<file path="config.mk">
export PLATFORM = asap7
export DESIGN_NAME = apb_req_arbiter
export DESIGN_NICKNAME = d
export VERILOG_FILES = /design/src/rtl/apb_arb_pkg.sv /design/src/rtl/apb_rr_pick.sv /design/src/rtl/apb_req_arbiter.sv
export SDC_FILE = /design/constraint.sdc
export NUM_CORES = 1
export LEC_CHECK = 0
export ABC_AREA = 0
export BUFFER_PORTS_ARGS = -buffer_cell BUFx4_ASAP7_75t_R
export CAP_MARGIN = 30
export CORE_AREA = 1 1 14 14.2
export CORNER = BC
export DETAILED_ROUTE_END_ITERATION = 8
export DIE_AREA = 0 0 15 15.2
export HOLD_SLACK_MARGIN = 12.0
export PLACE_DENSITY_LB_ADDON = 0.08
export SYNTH_ARGS = -nofsm -noshare
export SYNTH_HDL_FRONTEND = slang
export SYNTH_SLANG_ARGS = --single-unit
</file>
<file path="constraint.sdc">
# times in ps, capacitances in fF
create_clock -name clk_APB -period 390 [get_ports clk_APB]
set_input_delay 19.5 -clock clk_APB [delete_from_list [all_inputs] [get_ports clk_APB]]
set_output_delay 19.5 -clock clk_APB [all_outputs]
set_load 1 [all_outputs]
</file>
<file path="src/rtl/apb_arb_pkg.sv">
// rtl/apb_arb_pkg.sv - shared state encoding and helpers for the APB request arbiter
package apb_arb_pkg;

    typedef enum logic [1:0] {
        ST_IDLE = 2'd0,
        ST_REQ  = 2'd1,
        ST_WAIT = 2'd2,
        ST_DONE = 2'd3
    } arb_state_t;

    localparam int MAX_NREQ = 8;

    function automatic int onehot2idx(input logic [MAX_NREQ-1:0] oh);
        int r;
        r = 0;
        for (int i = 0; i < MAX_NREQ; i++) begin
            if (oh[i]) r = i;
        end
        return r;
    endfunction

endpackage

</file>
<file path="src/rtl/apb_rr_pick.sv">
// rtl/apb_rr_pick.sv - combinational round-robin picker, search starts just after ptr
module apb_rr_pick
    import apb_arb_pkg::*;
#(
    parameter int NREQ = 4,
    parameter int PW   = (NREQ > 1) ? $clog2(NREQ) : 1
) (
    input  logic [NREQ-1:0] req,
    input  logic [PW-1:0]   ptr,
    output logic [NREQ-1:0] gnt_oh,
    output logic [PW-1:0]   idx,
    output logic            any
);

    logic [PW-1:0]       cand;
    logic [MAX_NREQ-1:0] oh_ext;

    always_comb begin
        gnt_oh = '0;
        cand   = '0;
        for (int k = 1; k <= NREQ; k++) begin
            cand = PW'((int'(ptr) + k) % NREQ);
            if (gnt_oh == '0 && req[cand]) gnt_oh[cand] = 1'b1;
        end
    end

    assign any    = |req;
    assign oh_ext = MAX_NREQ'(gnt_oh);
    assign idx    = PW'(onehot2idx(oh_ext));

endmodule

</file>
<file path="src/rtl/apb_req_arbiter.sv">
// rtl/apb_req_arbiter.sv - round-robin sharing of one APB master between NREQ requesters
module apb_req_arbiter
    import apb_arb_pkg::*;
#(
    parameter int NREQ = 4,
    parameter int DW   = 32,
    parameter int AW   = 8
) (
    input  logic             clk_APB,
    input  logic             rst,
    input  logic [NREQ-1:0]    req,
    input  logic [NREQ-1:0]    req_w,
    input  logic [NREQ*AW-1:0] req_addr,
    input  logic [NREQ*DW-1:0] req_wdata,
    output logic [NREQ-1:0]  gnt,
    output logic [NREQ-1:0]  done,
    output logic [DW-1:0]    rdata,
    output logic             busy,
    output logic             MISEL,
    output logic             MIW,
    output logic [AW-1:0]    MIADDR,
    output logic [DW-1:0]    MIDATA,
    input  logic             PSEL,
    input  logic             PEN,
    input  logic             PREADY,
    input  logic [DW-1:0]    MODATA
);

    localparam int PW = (NREQ > 1) ? $clog2(NREQ) : 1;

    arb_state_t      state, state_nxt;
    logic [PW-1:0]   ptr;
    logic [PW-1:0]   pick_idx;
    logic [NREQ-1:0] pick_oh;
    logic            pick_any;
    logic            grant_now;
    logic            xfer_end;

    apb_rr_pick #(.NREQ(NREQ), .PW(PW)) u_pick (
        .req    (req),
        .ptr    (ptr),
        .gnt_oh (pick_oh),
        .idx    (pick_idx),
        .any    (pick_any)
    );

    assign grant_now = (state == ST_IDLE) && pick_any;
    assign xfer_end  = (state == ST_WAIT) && PSEL && PEN && PREADY;

    always_ff @(posedge clk_APB or negedge rst) begin
        if (!rst) state <= ST_IDLE;
        else      state <= state_nxt;
    end

    always_comb begin
        state_nxt = state;
        case (state)
            ST_IDLE: if (pick_any)     state_nxt = ST_REQ;
            ST_REQ:  if (PSEL && !PEN) state_nxt = ST_WAIT;
            ST_WAIT: if (xfer_end)     state_nxt = ST_DONE;
            ST_DONE:                   state_nxt = ST_IDLE;
        endcase
    end

    // Fields are frozen at grant so requesters may change them freely afterwards
    always_ff @(posedge clk_APB or negedge rst) begin
        if (!rst) begin
            gnt    <= '0;
            ptr    <= PW'(NREQ - 1);
            MIW    <= 1'b0;
            MIADDR <= '0;
            MIDATA <= '0;
            rdata  <= '0;
        end else begin
            if (grant_now) begin
                gnt    <= pick_oh;
                ptr    <= pick_idx;
                MIW    <= req_w[pick_idx];
                MIADDR <= req_addr[int'(pick_idx)*AW +: AW];
                MIDATA <= req_wdata[int'(pick_idx)*DW +: DW];
            end else if (state == ST_DONE) begin
                gnt <= '0;
            end
            if (xfer_end && !MIW) rdata <= MODATA;
        end
    end

    assign MISEL = (state == ST_REQ);
    assign busy  = (state != ST_IDLE);
    assign done  = (state == ST_DONE) ? gnt : '0;

endmodule

</file>
# Yosys cells after proc, flatten, opt, wreduce, memory -nomap -nowiden

Index checks and enable logic that the tools add are counted.

Register bits after elaboration: 81
Output and inout port bits: 83
Input bits: 205
Word-level logic and storage cells: 86

$lt $le $gt $ge: 9
Mux-type cells: 32
Bitwise operators: 3
Add/subtract/negate cells: 4
Reduce and logical (&&, ||, !) cells: 23
Eq/ne operators: 6
Shift operators: 2

Operators by type and width:

| cell                                                                                | number |
|---|---|
| 128-bit by 8-bit indexed part select with 32-bit output                             | 1 |
| 32-bit by 6-bit indexed part select with 8-bit output                               | 1 |
| 4-bit two-way mux                                                                   | 7 |
| 2-bit by 3-bit < comparator with 1-bit output, second input constant                | 5 |
| 1-bit logical AND                                                                   | 13 |
| 4-bit zero test                                                                     | 3 |
| 4-bit OR                                                                            | 3 |
| 1-bit binary-select mux with 2-bit select                                           | 5 |
| 1-bit two-way mux                                                                   | 10 |
| 2-bit two-way mux                                                                   | 5 |
| 1-bit demux with 2-bit select                                                       | 4 |
| 2-bit by 1-bit greater-or-equal comparator with 1-bit output, second input constant | 4 |
| 2-bit case mux with 4 select lines                                                  | 1 |
| 2-bit by 1-bit adder with 2-bit output, second input constant                       | 2 |
| 2-bit adder, second input constant                                                  | 2 |
| 2-bit == test, second input constant                                                | 2 |
| 2-bit != test, second input constant                                                | 2 |
| 2-bit nonzero test                                                                  | 2 |
| 4-bit OR reduction                                                                  | 1 |
| 3-bit AND reduction                                                                 | 1 |
| 2-bit by 1-bit == test with 1-bit output, second input constant                     | 1 |
| 1-bit zero test                                                                     | 2 |
| 2-bit zero test                                                                     | 1 |
| 2-bit by 1-bit != test with 1-bit output, second input constant                     | 1 |

# Longest topological paths before layout

Gate-level depths: netlist (run 1).

Depth in word-level cells: 20
Gate-level depth with buffers: 8
Gate-level depth less buffers: 6

# Modules after synthesis

Synthesis (run 1) repeated with hierarchy kept, for this count alone.

Cell total of the unflattened synthesis: 588
Area, all modules: 80.336 um2

By module, submodules not included:

| module          | times used | sequential area each (um2) | cells each | area an instance (um2) |
|---|---|---|---|---|
| apb_req_arbiter | 1          | 30.705                     | 555        | 77.041 |
| apb_rr_pick     | 1          | 0.000                      | 33         | 3.295 |

# Worst setup path before layout (run 1)

Ideal clock, no wire load.

Path type: register to register
Start: register ptr[1]
End: register MIADDR[0]
Path buffers: 1
Stages on the path, launching flop included: 8
Clock period less this slack: 216.1 ps
Arrival time: 201.2 ps
Library setup time: 14.9 ps
Data required time: 375.1 ps
Path slack: 173.9 ps
Cell sequence: DFFASRHQNx1 > INVx3 > OA211x2 > OR4x1 > NOR2x1 > BUFx2 > AO21x1 > AO32x1

Word-level cells in the longest chain between the ends: 19
Elaborated cells between the ends (all ways): 49
Those cells by class: 4 x add/sub; 8 x order compare; 1 x shift; 23 x mux; 3 x bitwise; 10 x reduce/logical

Ends and longest elaborated chain:

| what                                                                                                                                                       | RTL line              | source |
|---|---|---|
| start: declaration                                                                                                                                         | apb_req_arbiter.sv:32 | `logic [PW-1:0] ptr;` |
| start signal: assignment                                                                                                                                   | apb_req_arbiter.sv:69 | `ptr <= PW'(NREQ - 1);` |
| start signal: assignment                                                                                                                                   | apb_req_arbiter.sv:77 | `ptr <= pick_idx;` |
| 2-bit by 1-bit adder with 2-bit output                                                                                                                     | apb_rr_pick.sv:22     | `cand = PW'((int'(ptr) + k) % NREQ);` |
| 2-bit by 3-bit < comparator with 1-bit output (not written as such) / 2-bit by 1-bit greater-or-equal comparator with 1-bit output (equally long branches) | apb_rr_pick.sv:23     | `if (gnt_oh == '0 && req[cand]) gnt_oh[cand] = 1'b1;` |
| 1-bit logical AND (not written as such)                                                                                                                    | apb_rr_pick.sv:23     |  |
| 1-bit two-way mux (not written as such)                                                                                                                    | apb_rr_pick.sv:23     |  |
| 1-bit demux with 2-bit select                                                                                                                              | apb_rr_pick.sv:23     |  |
| 4-bit two-way mux                                                                                                                                          | apb_rr_pick.sv:23     |  |
| 4-bit zero test                                                                                                                                            | apb_rr_pick.sv:23     |  |
| 1-bit logical AND                                                                                                                                          | apb_rr_pick.sv:23     |  |
| [3 not listed]                                                                                                                                             | n/a                   |  |
| 4-bit two-way mux                                                                                                                                          | apb_rr_pick.sv:23     |  |
| 4-bit zero test                                                                                                                                            | apb_rr_pick.sv:23     |  |
| 1-bit logical AND                                                                                                                                          | apb_rr_pick.sv:23     |  |
| 4-bit two-way mux (*)                                                                                                                                      | apb_rr_pick.sv:23     |  |
| 1-bit two-way mux                                                                                                                                          | apb_arb_pkg.sv:17     | `if (oh[i]) r = i;` |
| 2-bit two-way mux                                                                                                                                          | apb_arb_pkg.sv:17     |  |
| 2-bit two-way mux (*)                                                                                                                                      | apb_arb_pkg.sv:17     |  |
| 32-bit by 6-bit indexed part select with 8-bit output (*)                                                                                                  | apb_req_arbiter.sv:79 | `MIADDR <= req_addr[int'(pick_idx)*AW +: AW];` |
| end signal: assignment                                                                                                                                     | apb_req_arbiter.sv:79 |  |
| end: declaration                                                                                                                                           | apb_req_arbiter.sv:21 | `output logic [AW-1:0] MIADDR,` |

Every way passes the cells marked *; elsewhere a longest branch is shown, timed or not. The select of a mux whose other input is x is not followed.
A chain may end at the register's enable or synchronous reset.

# Worst setup path in the final report (run 1)

Start: register ptr[1]
End: register MIDATA[27]

Word-level cells in the longest chain between the ends: 19
Elaborated cells between the ends (all ways): 49
Those cells by class: 4 x add/sub; 8 x order compare; 1 x shift; 23 x mux; 3 x bitwise; 10 x reduce/logical

Ends and longest elaborated chain:

| what                                                                                                                                                       | RTL line              | source |
|---|---|---|
| 2-bit by 1-bit adder with 2-bit output                                                                                                                     | apb_rr_pick.sv:22     |  |
| 2-bit by 3-bit < comparator with 1-bit output (not written as such) / 2-bit by 1-bit greater-or-equal comparator with 1-bit output (equally long branches) | apb_rr_pick.sv:23     |  |
| 1-bit logical AND (not written as such)                                                                                                                    | apb_rr_pick.sv:23     |  |
| 1-bit two-way mux (not written as such)                                                                                                                    | apb_rr_pick.sv:23     |  |
| 1-bit demux with 2-bit select                                                                                                                              | apb_rr_pick.sv:23     |  |
| 4-bit two-way mux                                                                                                                                          | apb_rr_pick.sv:23     |  |
| 4-bit zero test                                                                                                                                            | apb_rr_pick.sv:23     |  |
| 1-bit logical AND                                                                                                                                          | apb_rr_pick.sv:23     |  |
| [3 not listed]                                                                                                                                             | n/a                   |  |
| 4-bit two-way mux                                                                                                                                          | apb_rr_pick.sv:23     |  |
| 4-bit zero test                                                                                                                                            | apb_rr_pick.sv:23     |  |
| 1-bit logical AND                                                                                                                                          | apb_rr_pick.sv:23     |  |
| 4-bit two-way mux (*)                                                                                                                                      | apb_rr_pick.sv:23     |  |
| 1-bit two-way mux                                                                                                                                          | apb_arb_pkg.sv:17     |  |
| 2-bit two-way mux                                                                                                                                          | apb_arb_pkg.sv:17     |  |
| 2-bit two-way mux (*)                                                                                                                                      | apb_arb_pkg.sv:17     |  |
| 128-bit by 8-bit indexed part select with 32-bit output (*)                                                                                                | apb_req_arbiter.sv:80 | `MIDATA <= req_wdata[int'(pick_idx)*DW +: DW];` |
| end signal: assignment                                                                                                                                     | apb_req_arbiter.sv:80 |  |
| end: declaration                                                                                                                                           | apb_req_arbiter.sv:22 | `output logic [DW-1:0] MIDATA,` |

Marks and branches as above.

==> results of run 1 <==
-- timing repair --
action	CTS	global route
setup endpoints to repair	0	0
hold endpoints to repair	143	0
hold buffers	189	0
-- power by group through the flow --
stage	sequential (mW)	combinational, mW	clock [mW]
2_1_floorplan	0.598	0.937	0
4_1_cts	0.603	1.53	0.189
6_report	0.604	1.54	0.187
3_3_place_gp	0.609	1.29	0
3_5_place_dp	0.612	1.30	0
5_1_grt	0.610	1.60	0.197
-- worst reg2reg max path, stage delays in order, from the launching register on --
cell and delay [ps]:
DFFASRHQNx1_ASAP7_75t_R 59, INVx3_ASAP7_75t_R 18, AO21x1_ASAP7_75t_R 24, AO21x1_ASAP7_75t_R 42
NAND2x1_ASAP7_75t_R 28, BUFx3_ASAP7_75t_R 42, OR3x1_ASAP7_75t_R 33, AO32x1_ASAP7_75t_R 18
BUFx2_ASAP7_75t_R 14
-- kinds of logic after synthesis --
logic type	synth area share
AO/OA/AOI/OAI	0.229
other	0.000585
flip-flops	0.411
buffers and inverters	0.105
AND/OR/NAND/NOR	0.255
-- routing by layer --
layer,track usage,vias up,routed length [um],part of all wire
M7,0,-,0,0
M6,0,0,0,0
M2,0.251,4157,758,0.30
M1,-,3060,-,-
M5,0.0705,4,217,0.087
M3,0.269,620,1190,0.48
M4,0.0608,192,327,0.13
-- stage by stage --
step | std cells | hold WS (ps) | setup WS (ps) | power (mW) | utilization
2_1_floorplan | 683 | -6.29 | 174 | 1.53 | -
3_3_place_gp | 1021 | 40.0 | 128 | 1.90 | 0.638
3_5_place_dp | 1022 | 40.1 | 122 | 1.92 | 0.639
4_1_cts | 1227 | 12.9 | 105 | 2.32 | 0.730
5_1_grt | 1227 | 13.0 | 92.1 | 2.41 | 0.730
6_report | 1227 | 7.36 | 99.5 | 2.33 | 0.730
-- flip-flops by register name, summed over array words and instances, names as in the netlist --
register	flops
MIDATA	32
rdata	32
MIADDR	8
gnt	4
ptr	2
state	2
MIW	1
-- worst paths after layout --
check / depth (start not counted) / end / startpoint / slack, ps
max: 8 / MIDATA[27]$_DFFE_PN0P_ / ptr[1]$_DFFE_PN1P_ / 99
min: 3 / MIDATA[21]$_DFFE_PN0P_ / rst / 7
max reg2reg: 8 / MIDATA[27]$_DFFE_PN0P_ / ptr[1]$_DFFE_PN1P_ / 99
min reg2reg: 2 / gnt[1]$_DFFE_PN0P_ / gnt[1]$_DFFE_PN0P_ / 48
max in group asynchronous: 3 / ptr[0]$_DFFE_PN1P_ / rst / 321
min in group clk_APB: 3 / gnt[0]$_DFFE_PN0P_ / req[0] / 14
-- layout make-up --
cell class,instances,area (um^2)
Tap cell,96,2.80
Inverter,85,3.76
Timing Repair Buffer,485,44.1
Tie cell,81,3.54
Fill cell,918,45.3
Multi-Input combinational cell,383,36.2
Clock inverter,6,0.510
Clock buffer,10,0.991
Sequential cell,81,30.7
-- placed cells by master, fill, tap and decap left out, types with 2 or more instances in the layout --
cell	n
NOR2x1_ASAP7_75t_R	37
INVx1_ASAP7_75t_R	83
BUFx2_ASAP7_75t_R	190
OA211x2_ASAP7_75t_R	3
DFFASRHQNx1_ASAP7_75t_R	81
AO21x1_ASAP7_75t_R	75
AND4x1_ASAP7_75t_R	27
AO22x1_ASAP7_75t_R	2
OAI21x1_ASAP7_75t_R	2
OR3x1_ASAP7_75t_R	86
BUFx6f_ASAP7_75t_R	3
NAND2x1_ASAP7_75t_R	5
OA21x2_ASAP7_75t_R	58
INVx5_ASAP7_75t_R	2
TIEHIx1_ASAP7_75t_R	81
AOI21x1_ASAP7_75t_R	3
OR4x1_ASAP7_75t_R	13
BUFx3_ASAP7_75t_R	5
BUFx4_ASAP7_75t_R	296
INVx3_ASAP7_75t_R	4
AND3x1_ASAP7_75t_R	19
AO32x1_ASAP7_75t_R	28
AND2x2_ASAP7_75t_R	20
OR2x2_ASAP7_75t_R	2
==> impl_metrics.xml, run 1 <==
<?xml version="1.0" encoding="UTF-8"?>
<metrics>
  <group name="floorplan">
    <metric name="design.core.area" unit="um^2">168</metric>
    <metric name="rows" unit="">48</metric>
    <metric name="die_height" unit="um">15.2</metric>
    <metric name="die_w" unit="um">15</metric>
    <metric name="dieArea" unit="um^2">228</metric>
    <metric name="starting_utilization_of_the_core_area" unit="">0.445</metric>
    <metric name="floorplan.io_pins" unit="">288</metric>
  </group>
  <group name="timing">
    <metric name="worst_slew_margin" unit="">0.338</metric>
    <metric name="shortest_clock_period_the_worst_path_allows_after_layout" unit="ps">291</metric>
    <metric name="final_min_period_over_clock_period" unit="">0.745</metric>
    <metric name="hold_viol" unit="">0</metric>
    <metric name="finClkSkew" unit="ps">3.33</metric>
    <metric name="setup_tns_final" unit="ps">0</metric>
    <metric name="timing.final.max_slew_violations" unit="">0</metric>
    <metric name="timing_worst_slew_pin_value" unit="ps">212</metric>
    <metric name="setup_violations" unit="">0</metric>
    <metric name="clock.fmax" unit="MHz">3440</metric>
    <metric name="rsz0062_at_grt" unit="">no</metric>
  </group>
  <group name="finish">
    <metric name="synthToLayoutAreaGrowth" unit="%">64.1</metric>
    <metric name="diodes" unit="">0</metric>
    <metric name="share_of_post_route_cells_with_drive_strength_above_1" unit="">0.521</metric>
    <metric name="num-nets-final" unit="">1331</metric>
    <metric name="postLayoutCellArea" unit="um^2">123</metric>
  </group>
  <group name="placed_design">
    <metric name="buffers_added_on_ports" unit="">287</metric>
    <metric name="gpl.final_weighted_congestion" unit="">0.579</metric>
    <metric name="detailed_place_hpwl" unit="um">1740</metric>
    <metric name="dpl_cell_area" unit="um^2">107</metric>
  </group>
  <group name="pwr">
    <metric name="combinationalPowerShare" unit="">0.661</metric>
    <metric name="powerDensity" unit="nW/um^2">19000</metric>
    <metric name="netSwitchingPower" unit="mW">0.826</metric>
    <metric name="vdd_ir_drop_max" unit="V">0.00649</metric>
    <metric name="seq_power_share" unit="">0.259</metric>
    <metric name="leakage" unit="nW">73.9</metric>
    <metric name="clockPowerShare" unit="">0.080</metric>
    <metric name="power_switching_share" unit="">0.354</metric>
    <metric name="cell_internal_pwr" unit="mW">1.50</metric>
  </group>
  <group name="critical_path">
    <metric name="timing.critical_path.slowest_stage_cell" unit="">DFFASRHQNx1_ASAP7_75t_R</metric>
    <metric name="cp_data_required_time" unit="ps">425</metric>
    <metric name="worstSetupStartpointType" unit="">flop</metric>
    <metric name="critPathMostFrequentCell" unit="">AO21x1_ASAP7_75t_R</metric>
    <metric name="worstPathCellList" unit="">INVx3 &gt; AO21x1 &gt; AO21x1 &gt; NAND2x1 &gt; BUFx3 &gt; OR3x1 &gt; AO32x1 &gt; BUFx2</metric>
    <metric name="max_stage_delay" unit="ps">59</metric>
    <metric name="worstSetupEndpointType" unit="">flop</metric>
    <metric name="critical_path_class" unit="">reg2reg</metric>
    <metric name="critPathTopFamily" unit="">compound AO/OA/AOI/OAI gates</metric>
    <metric name="worstPathBufferInverterCount" unit="">3</metric>
    <metric name="critPathArrivalTime" unit="ps">325</metric>
    <metric name="critical_path.max_fanout" unit="">38</metric>
  </group>
  <group name="clock_network">
    <metric name="clk_root_buffer_cell" unit="">BUFx4_ASAP7_75t_R</metric>
    <metric name="cts_num_sinks" unit="">81</metric>
    <metric name="clkLatencyLatePin" unit="ps">48</metric>
    <metric name="number_of_buffers_added_by_the_clock_tree_synthesis_step" unit="">9</metric>
    <metric name="worst_setup_hold_path_clk_slew" unit="ps">20</metric>
    <metric name="cts.repair_timing.setup_buffer_count" unit="">0</metric>
    <metric name="cts_htree_levels" unit="">3</metric>
    <metric name="tritoncts" unit="">done</metric>
    <metric name="post_cts_resized" unit="">0</metric>
    <metric name="cts_buffer_depth" unit="">2</metric>
  </group>
  <group name="detailed_routing">
    <metric name="initialDrtViolationCount" unit="">213</metric>
    <metric name="wirelength" unit="um">2490</metric>
    <metric name="via_per_inst" unit="">6.55</metric>
    <metric name="final_antenna_net_count" unit="">0</metric>
    <metric name="drtPass1Iterations" unit="">4</metric>
    <metric name="wire_per_inst" unit="um">2.03</metric>
    <metric name="dr_total_vias" unit="">8033</metric>
    <metric name="drt_drc_violations_left" unit="">0</metric>
  </group>
  <group name="logic_synthesis">
    <metric name="mappedNetlistArea" unit="um^2">74.7</metric>
    <metric name="ys.warnings.count" unit="">1</metric>
    <metric name="most_area_hungry_cell_type_in_the_yosys_netlist" unit="">DFFASRHQNx1_ASAP7_75t_R</metric>
    <metric name="synthDominantCellAreaShare" unit="">0.411</metric>
    <metric name="synthFlopType" unit="">DFFASRHQNx1_ASAP7_75t_R</metric>
    <metric name="post_synth_num_cell_types" unit="">25</metric>
    <metric name="netlist_instances" unit="">603</metric>
    <metric name="synth_common_cells" unit="">86 x OR3x1_ASAP7_75t_R, 83 x INVx1_ASAP7_75t_R, 81 x DFFASRHQNx1_ASAP7_75t_R</metric>
    <metric name="post_synth_main_area_contributors" unit="">DFFASRHQNx1_ASAP7_75t_R 41%, OR3x1_ASAP7_75t_R 10%, AO21x1_ASAP7_75t_R 8.8%</metric>
    <metric name="synth-async-reset-ratio" unit="">1.00</metric>
    <metric name="postSynthRegisterBits" unit="">81</metric>
    <metric name="synth.most_common_cell" unit="">OR3x1_ASAP7_75t_R</metric>
    <metric name="synth.avg_cell_area" unit="um^2">0.124</metric>
    <metric name="part_of_the_yosys_area_used_for_sequential_elements" unit="">0.411</metric>
  </group>
  <group name="grt">
    <metric name="globalRoute.totalOverflow" unit="">0</metric>
    <metric name="grt_usage" unit="">0.132</metric>
    <metric name="first_global_vias" unit="">8198</metric>
    <metric name="grt_first_pass_wirelength" unit="um">3860</metric>
    <metric name="maximum_number_of_pins_on_one_net_before_global_route_repair" unit="">83</metric>
  </group>
  <group name="worst_hold_path">
    <metric name="hold_path.class" unit="">in2async</metric>
  </group>
  <group name="run">
    <metric name="maxcap_viol_count" unit="">0</metric>
  </group>
  <group name="status">
    <metric name="status" unit="">completed</metric>
  </group>
</metrics>
(Power assumes the default switching activity.)
==> run 2, diff against run 1 <==
clock period = 290 ps   (was 390 ps; I/O delays follow)
==> impl_metrics.xml, run 2 (same netlist as run 1, synthesis figures left out) <==
<?xml version="1.0" encoding="UTF-8"?>
<metrics>
  <group name="critical_path">
    <metric name="worstPathBufferInverterCount" unit="">3</metric>
    <metric name="critical_path_class" unit="">reg2reg</metric>
    <metric name="cp_data_required_time" unit="ps">334</metric>
    <metric name="worstSetupEndpointType" unit="">flop</metric>
    <metric name="worstSetupStartpointType" unit="">flop</metric>
    <metric name="max_stage_delay" unit="ps">60</metric>
    <metric name="critical_path.reg2reg.startpoint" unit="">ptr[1]$_DFFE_PN1P_</metric>
    <metric name="critPathArrivalTime" unit="ps">326</metric>
    <metric name="crit_path_start" unit="">ptr[1]$_DFFE_PN1P_</metric>
    <metric name="critical_path.max_fanout" unit="">56</metric>
    <metric name="critPathTopFamily" unit="">simple AND/OR/NAND/NOR gates</metric>
    <metric name="worstPathCellList" unit="">INVx3 &gt; OA211x2 &gt; OR4x2 &gt; BUFx3 &gt; OR3x1 &gt; AO32x1 &gt; BUFx2</metric>
    <metric name="timing.critical_path.slowest_stage_cell" unit="">DFFASRHQNx1_ASAP7_75t_R</metric>
  </group>
  <group name="timing">
    <metric name="setup_tns_final" unit="ps">0</metric>
    <metric name="hold_viol" unit="">0</metric>
    <metric name="holdWs" unit="ps">13.9</metric>
    <metric name="clock.fmax" unit="MHz">3550</metric>
    <metric name="final_min_period_over_clock_period" unit="">0.970</metric>
    <metric name="worst_slew_margin" unit="">0.535</metric>
    <metric name="setup_violations" unit="">0</metric>
    <metric name="timing_worst_slew_pin_value" unit="ps">149</metric>
    <metric name="rsz0062_at_grt" unit="">no</metric>
    <metric name="finClkSkew" unit="ps">4.16</metric>
    <metric name="shortest_clock_period_the_worst_path_allows_after_layout" unit="ps">281</metric>
    <metric name="timing.final.max_slew_violations" unit="">0</metric>
  </group>
  <group name="floorplan">
    <metric name="design.core.area" unit="um^2">168</metric>
    <metric name="dieArea" unit="um^2">228</metric>
    <metric name="rows" unit="">48</metric>
    <metric name="starting_utilization_of_the_core_area" unit="">0.445</metric>
    <metric name="die_height" unit="um">15.2</metric>
    <metric name="die_w" unit="um">15</metric>
    <metric name="floorplan.io_pins" unit="">288</metric>
  </group>
  <group name="run">
    <metric name="maxcap_viol_count" unit="">0</metric>
  </group>
  <group name="detailed_routing">
    <metric name="wirelength" unit="um">2500</metric>
    <metric name="detailroute.wirelength.m3" unit="um">1170</metric>
    <metric name="m2_length" unit="um">755</metric>
    <metric name="dr_total_vias" unit="">8135</metric>
    <metric name="initialDrtViolationCount" unit="">172</metric>
    <metric name="final_antenna_net_count" unit="">0</metric>
    <metric name="via_per_inst" unit="">6.50</metric>
    <metric name="dr_wl_m4" unit="um">340</metric>
    <metric name="drtPass1Iterations" unit="">4</metric>
    <metric name="drt_drc_violations_left" unit="">0</metric>
    <metric name="wire_per_inst" unit="um">2.00</metric>
  </group>
  <group name="finish">
    <metric name="top_regs" unit="">MIDATA: 32 flops, rdata: 32 flops, MIADDR: 8 flops</metric>
    <metric name="postLayoutCellArea" unit="um^2">124</metric>
    <metric name="num-nets-final" unit="">1355</metric>
    <metric name="diodes" unit="">0</metric>
    <metric name="final_cell_mix" unit="">296 x BUFx4_ASAP7_75t_R, 206 x BUFx2_ASAP7_75t_R, 86 x OR3x1_ASAP7_75t_R, 83 x INVx1_ASAP7_75t_R</metric>
    <metric name="share_of_post_route_cells_with_drive_strength_above_1" unit="">0.531</metric>
    <metric name="layout.cells.most_common" unit="">BUFx4_ASAP7_75t_R</metric>
    <metric name="synthToLayoutAreaGrowth" unit="%">66.6</metric>
    <metric name="layout.cells.non_filler" unit="">1251</metric>
  </group>
  <group name="clock_network">
    <metric name="tritoncts" unit="">done</metric>
    <metric name="number_of_buffers_added_by_the_clock_tree_synthesis_step" unit="">9</metric>
    <metric name="cts_num_sinks" unit="">81</metric>
    <metric name="cts_htree_levels" unit="">3</metric>
    <metric name="worst_setup_hold_path_clk_slew" unit="ps">21</metric>
    <metric name="clkLatencyLatePin" unit="ps">49</metric>
    <metric name="cts.repair_timing.setup_buffer_count" unit="">0</metric>
    <metric name="clk_root_buffer_cell" unit="">BUFx4_ASAP7_75t_R</metric>
    <metric name="cts_buffer_depth" unit="">2</metric>
  </group>
  <group name="grt">
    <metric name="first_global_vias" unit="">8140</metric>
    <metric name="grt_usage" unit="">0.133</metric>
    <metric name="grt_first_pass_wirelength" unit="um">3870</metric>
    <metric name="maximum_number_of_pins_on_one_net_before_global_route_repair" unit="">57</metric>
    <metric name="globalRoute.totalOverflow" unit="">0</metric>
  </group>
  <group name="worst_hold_path">
    <metric name="hold_path.class" unit="">in2async</metric>
  </group>
  <group name="status">
    <metric name="status" unit="">completed</metric>
  </group>
  <group name="pwr">
    <metric name="leakage" unit="nW">75.2</metric>
    <metric name="powerDensity" unit="nW/um^2">25400</metric>
    <metric name="post-layout-total-power" unit="mW">3.17</metric>
    <metric name="vdd_ir_drop_max" unit="V">0.00768</metric>
  </group>
  <group name="placed_design">
    <metric name="detailed_place_hpwl" unit="um">1780</metric>
    <metric name="dp.cells" unit="">1030</metric>
    <metric name="buffers_added_on_ports" unit="">287</metric>
    <metric name="dpl_cell_area" unit="um^2">108</metric>
    <metric name="gpl.final_weighted_congestion" unit="">0.590</metric>
  </group>
</metrics>
## run 2: cell types whose count changed in the layout (fill, tap and decap cells not counted)
cell                delta
INVx4_ASAP7_75t_R      +1
INVx3_ASAP7_75t_R      -2
BUFx2_ASAP7_75t_R     +16
BUFx3_ASAP7_75t_R      +9
BUFx10_ASAP7_75t_R     -1
BUFx8_ASAP7_75t_R      +1
## run 2: final timing paths
path	end	slack, ps	depth (start not counted)
min in group clk_APB	MIDATA[5]$_DFFE_PN0P_	14	4
worst min-delay path	MIDATA[20]$_DFFE_PN0P_	14	4
max in group asynchronous	MIDATA[26]$_DFFE_PN0P_	200	5
worst max register to register	MIADDR[4]$_DFFE_PN0P_	9	7
worst min register to register	gnt[1]$_DFFE_PN0P_	47	2
worst max-delay path	MIADDR[4]$_DFFE_PN0P_	9	7
## run 2: area by class of cell
type,count,area [um^2]
timing repair buffer,509,45.9
tap,96,2.80
tie,81,3.54
clock inverter,5,0.452
multi-input combinational,383,36.2
sequential,81,30.7
fill,881,43.5
inverter,85,3.76
clock buffer,11,1.17
## run 2: worst register-to-register path, stage delays in order, from the launching register on
cell and delay (ps):
DFFASRHQNx1_ASAP7_75t_R 60, INVx3_ASAP7_75t_R 17, OA211x2_ASAP7_75t_R 33, OR4x2_ASAP7_75t_R 33
BUFx3_ASAP7_75t_R 36, OR3x1_ASAP7_75t_R 60, AO32x1_ASAP7_75t_R 24, BUFx2_ASAP7_75t_R 14
## run 2: routing by layer
layer,up-vias,part of all wire,GRT usage
M3,669,0.47,0.261
M5,0,0.095,0.0745
M7,-,0,0
M6,0,0,0
M1,3108,-,-
M4,198,0.14,0.0562
M2,4160,0.30,0.263
## run 2: power by group
| group | switching, mW | total (mW) | internal [mW] |
|---|---|---|---|
| Clock | 0.161 | 0.267 | 0.106 |
| Sequential | 0.103 | 0.810 | 0.707 |
| Combinational | 0.852 | 2.09 | 1.24 |
| Total | 1.12 | 3.17 | 2.05 |
## run 2: metrics by stage
stage	utilization	setup slack (ps)
global route	0.741	5.48
floorplan	-	73.9
global placement	0.643	47.1
detailed placement	0.643	39.5
finish	0.741	8.61
CTS	0.740	23.0
## run 2: what timing repair did
| action | 4_1_cts | 5_1_grt |
|---|---|---|
| gates resized for setup | 0 | 0 |
| endpoints found under the hold margin | 159 | 2 |
| hold buffers | 203 | 2 |
==> run 3, diff against run 2 <==
GPL_TIMING_DRIVEN = 0   (was unset)
SETUP_SLACK_MARGIN = 10.0   (was unset)
==> impl_metrics.xml, run 3 (same netlist as run 1, synthesis figures left out) <==
<?xml version="1.0" encoding="UTF-8"?>
<metrics>
  <group name="detailed_routing">
    <metric name="via_per_inst" unit="">6.43</metric>
    <metric name="initialDrtViolationCount" unit="">170</metric>
    <metric name="wirelength" unit="um">2630</metric>
    <metric name="wire_per_inst" unit="um">2.04</metric>
    <metric name="final_antenna_net_count" unit="">0</metric>
    <metric name="dr_total_vias" unit="">8319</metric>
    <metric name="drt_drc_violations_left" unit="">0</metric>
    <metric name="drtPass1Iterations" unit="">3</metric>
  </group>
  <group name="clock_network">
    <metric name="cts.repair_timing.setup_buffer_count" unit="">0</metric>
    <metric name="clkLatencyLatePin" unit="ps">49</metric>
    <metric name="cts_num_sinks" unit="">81</metric>
    <metric name="post_cts_resized" unit="">0</metric>
    <metric name="cts_buffer_depth" unit="">2</metric>
    <metric name="worst_setup_hold_path_clk_slew" unit="ps">20</metric>
    <metric name="number_of_buffers_added_by_the_clock_tree_synthesis_step" unit="">9</metric>
    <metric name="clk_root_buffer_cell" unit="">BUFx4_ASAP7_75t_R</metric>
    <metric name="tritoncts" unit="">done</metric>
    <metric name="cts_htree_levels" unit="">3</metric>
  </group>
  <group name="critical_path">
    <metric name="critPathMostFrequentCell" unit="">BUFx2_ASAP7_75t_R</metric>
    <metric name="critical_path.reg2reg.endpoint" unit="">MIDATA[12]$_DFFE_PN0P_</metric>
    <metric name="regToRegSetupSlack" unit="ps">36</metric>
    <metric name="critical_path.max_fanout" unit="">10</metric>
    <metric name="worstSetupEndpointType" unit="">flop</metric>
    <metric name="critPathArrivalTime" unit="ps">290</metric>
    <metric name="cp_data_required_time" unit="ps">325</metric>
    <metric name="worstSetupStartpointType" unit="">flop</metric>
    <metric name="critPathTopFamily" unit="">compound AO/OA/AOI/OAI gates</metric>
    <metric name="timing.critical_path.slowest_stage_cell" unit="">DFFASRHQNx1_ASAP7_75t_R</metric>
    <metric name="critical_path_class" unit="">reg2reg</metric>
    <metric name="reg2regPathDepth" unit="">8</metric>
    <metric name="max_stage_delay" unit="ps">60</metric>
    <metric name="critical_path.reg2reg.startpoint" unit="">ptr[1]$_DFFE_PN1P_</metric>
    <metric name="worstPathBufferInverterCount" unit="">3</metric>
    <metric name="worstPathCellList" unit="">INVx3 &gt; OA211x2 &gt; OR4x1 &gt; NOR2x1 &gt; BUFx2 &gt; AO21x1 &gt; AO32x1 &gt; BUFx2</metric>
  </group>
  <group name="pwr">
    <metric name="leakage" unit="nW">77.0</metric>
    <metric name="vdd_ir_drop_max" unit="V">0.00695</metric>
    <metric name="powerDensity" unit="nW/um^2">25700</metric>
    <metric name="post-layout-total-power" unit="mW">3.28</metric>
  </group>
  <group name="floorplan">
    <metric name="rows" unit="">48</metric>
    <metric name="starting_utilization_of_the_core_area" unit="">0.445</metric>
    <metric name="floorplan.io_pins" unit="">288</metric>
    <metric name="die_w" unit="um">15</metric>
    <metric name="die_height" unit="um">15.2</metric>
    <metric name="dieArea" unit="um^2">228</metric>
    <metric name="design.core.area" unit="um^2">168</metric>
  </group>
  <group name="grt">
    <metric name="grt_usage" unit="">0.140</metric>
    <metric name="grt_first_pass_wirelength" unit="um">4050</metric>
    <metric name="globalRoute.totalOverflow" unit="">0</metric>
    <metric name="maximum_number_of_pins_on_one_net_before_global_route_repair" unit="">54</metric>
    <metric name="first_global_vias" unit="">8206</metric>
  </group>
  <group name="run">
    <metric name="maxcap_viol_count" unit="">0</metric>
  </group>
  <group name="finish">
    <metric name="fill_cells" unit="">883</metric>
    <metric name="num-nets-final" unit="">1397</metric>
    <metric name="layout.cells.non_filler" unit="">1293</metric>
    <metric name="multi_input_area" unit="um^2">36.1</metric>
    <metric name="diodes" unit="">0</metric>
    <metric name="top_regs" unit="">MIDATA: 32 flops, rdata: 32 flops, MIADDR: 8 flops</metric>
    <metric name="layout.cells.most_common" unit="">BUFx4_ASAP7_75t_R</metric>
    <metric name="share_of_post_route_cells_with_drive_strength_above_1" unit="">0.546</metric>
    <metric name="synthToLayoutAreaGrowth" unit="%">70.6</metric>
    <metric name="layout.area.seq" unit="um^2">30.7</metric>
    <metric name="final_cell_mix" unit="">296 x BUFx4_ASAP7_75t_R, 258 x BUFx2_ASAP7_75t_R, 86 x OR3x1_ASAP7_75t_R, 83 x INVx1_ASAP7_75t_R</metric>
    <metric name="postLayoutCellArea" unit="um^2">127</metric>
  </group>
  <group name="worst_hold_path">
    <metric name="hold-path-cell-count" unit="">4</metric>
    <metric name="min_delay_worst_endpoint" unit="">MIDATA[31]$_DFFE_PN0P_</metric>
    <metric name="hold_path.startpoint" unit="">req_wdata[31]</metric>
    <metric name="hold_path.class" unit="">in2reg</metric>
  </group>
  <group name="timing">
    <metric name="setup_tns_final" unit="ps">0</metric>
    <metric name="timing_worst_slew_pin_value" unit="ps">148</metric>
    <metric name="finClkSkew" unit="ps">3.16</metric>
    <metric name="post_route_worst_setup_slack" unit="ps">35.6</metric>
    <metric name="rsz0062_at_grt" unit="">no</metric>
    <metric name="shortest_clock_period_the_worst_path_allows_after_layout" unit="ps">254</metric>
    <metric name="clock.fmax" unit="MHz">3930</metric>
    <metric name="setup_violations" unit="">0</metric>
    <metric name="worst_slew_margin" unit="">0.539</metric>
    <metric name="final_min_period_over_clock_period" unit="">0.877</metric>
    <metric name="timing.final.max_slew_violations" unit="">0</metric>
    <metric name="hold_viol" unit="">0</metric>
  </group>
  <group name="placed_design">
    <metric name="dpl_cell_area" unit="um^2">110</metric>
    <metric name="detailed_place_hpwl" unit="um">1810</metric>
    <metric name="dp.cells" unit="">1066</metric>
    <metric name="buffers_added_on_ports" unit="">287</metric>
    <metric name="gpl.final_weighted_congestion" unit="">0.601</metric>
    <metric name="detailedPlace.worstSlack" unit="ps">56.0</metric>
  </group>
  <group name="status">
    <metric name="status" unit="">completed</metric>
  </group>
</metrics>
==> run 3: tightest hold or removal path: stages <==
cell                delay, ps
BUFx4_ASAP7_75t_R          15
AND4x1_ASAP7_75t_R         10
OR4x1_ASAP7_75t_R          23
BUFx2_ASAP7_75t_R          13
==> run 3: through the flow <==
stage,util,hold WS [ps]
global route,0.759,12.2
detailed placement,0.657,35.0
finish,0.759,14.5
CTS,0.757,12.2
global placement,0.657,34.9
floorplan,-,-11.3
==> run 3: how the worst max path moves through the flow <==
stage                                   from                     end  slack [ps]  depth (start not counted)
after global routing      ptr[1]$_DFFE_PN1P_  MIDATA[12]$_DFFE_PN0P_          30                          8
after detailed placement  ptr[1]$_DFFE_PN1P_  MIDATA[30]$_DFFE_PN0P_          56                          7
after floorplan           ptr[1]$_DFFE_PN1P_   MIADDR[0]$_DFFE_PN0P_          74                          7
final                     ptr[1]$_DFFE_PN1P_  MIDATA[12]$_DFFE_PN0P_          36                          8
after global placement    ptr[1]$_DFFE_PN1P_  MIDATA[30]$_DFFE_PN0P_          55                          7
after CTS                 ptr[1]$_DFFE_PN1P_  MIDATA[12]$_DFFE_PN0P_          39                          8
==> run 3: area by class of cell <==
cell class,count,share of cell area
plain buffers,53,0.0319
clock inverters,3,0.00206
clock buffers,13,0.0120
well taps,96,0.0220
flip-flops and latches,81,0.241
repair buffers,498,0.350
inverters,85,0.0295
multi-input cells,383,0.284
tie cells,81,0.0278
==> run 3: what timing repair did <==
action                                 in CTS  in global routing
hold buffers                              207                  4
endpoints found under the hold margin     157                  4
setup endpoints to repair                   0                  0
==> run 3: metal layers <==
metal  global-route usage  wire length [um]  vias to the layer above
M7                      0                 0                        -
M6                      0                 0                        0
M5                 0.0739               235                        2
M4                 0.0658               367                      194
M3                  0.261              1170                      717
M2                  0.292               861                     4214
M1                      -                 -                     3192
==> run 3: where the power goes <==
group	internal [mW]	switching [mW]
registers	0.707	0.0971
logic	1.28	0.894
clock network	0.136	0.159
total	2.13	1.15
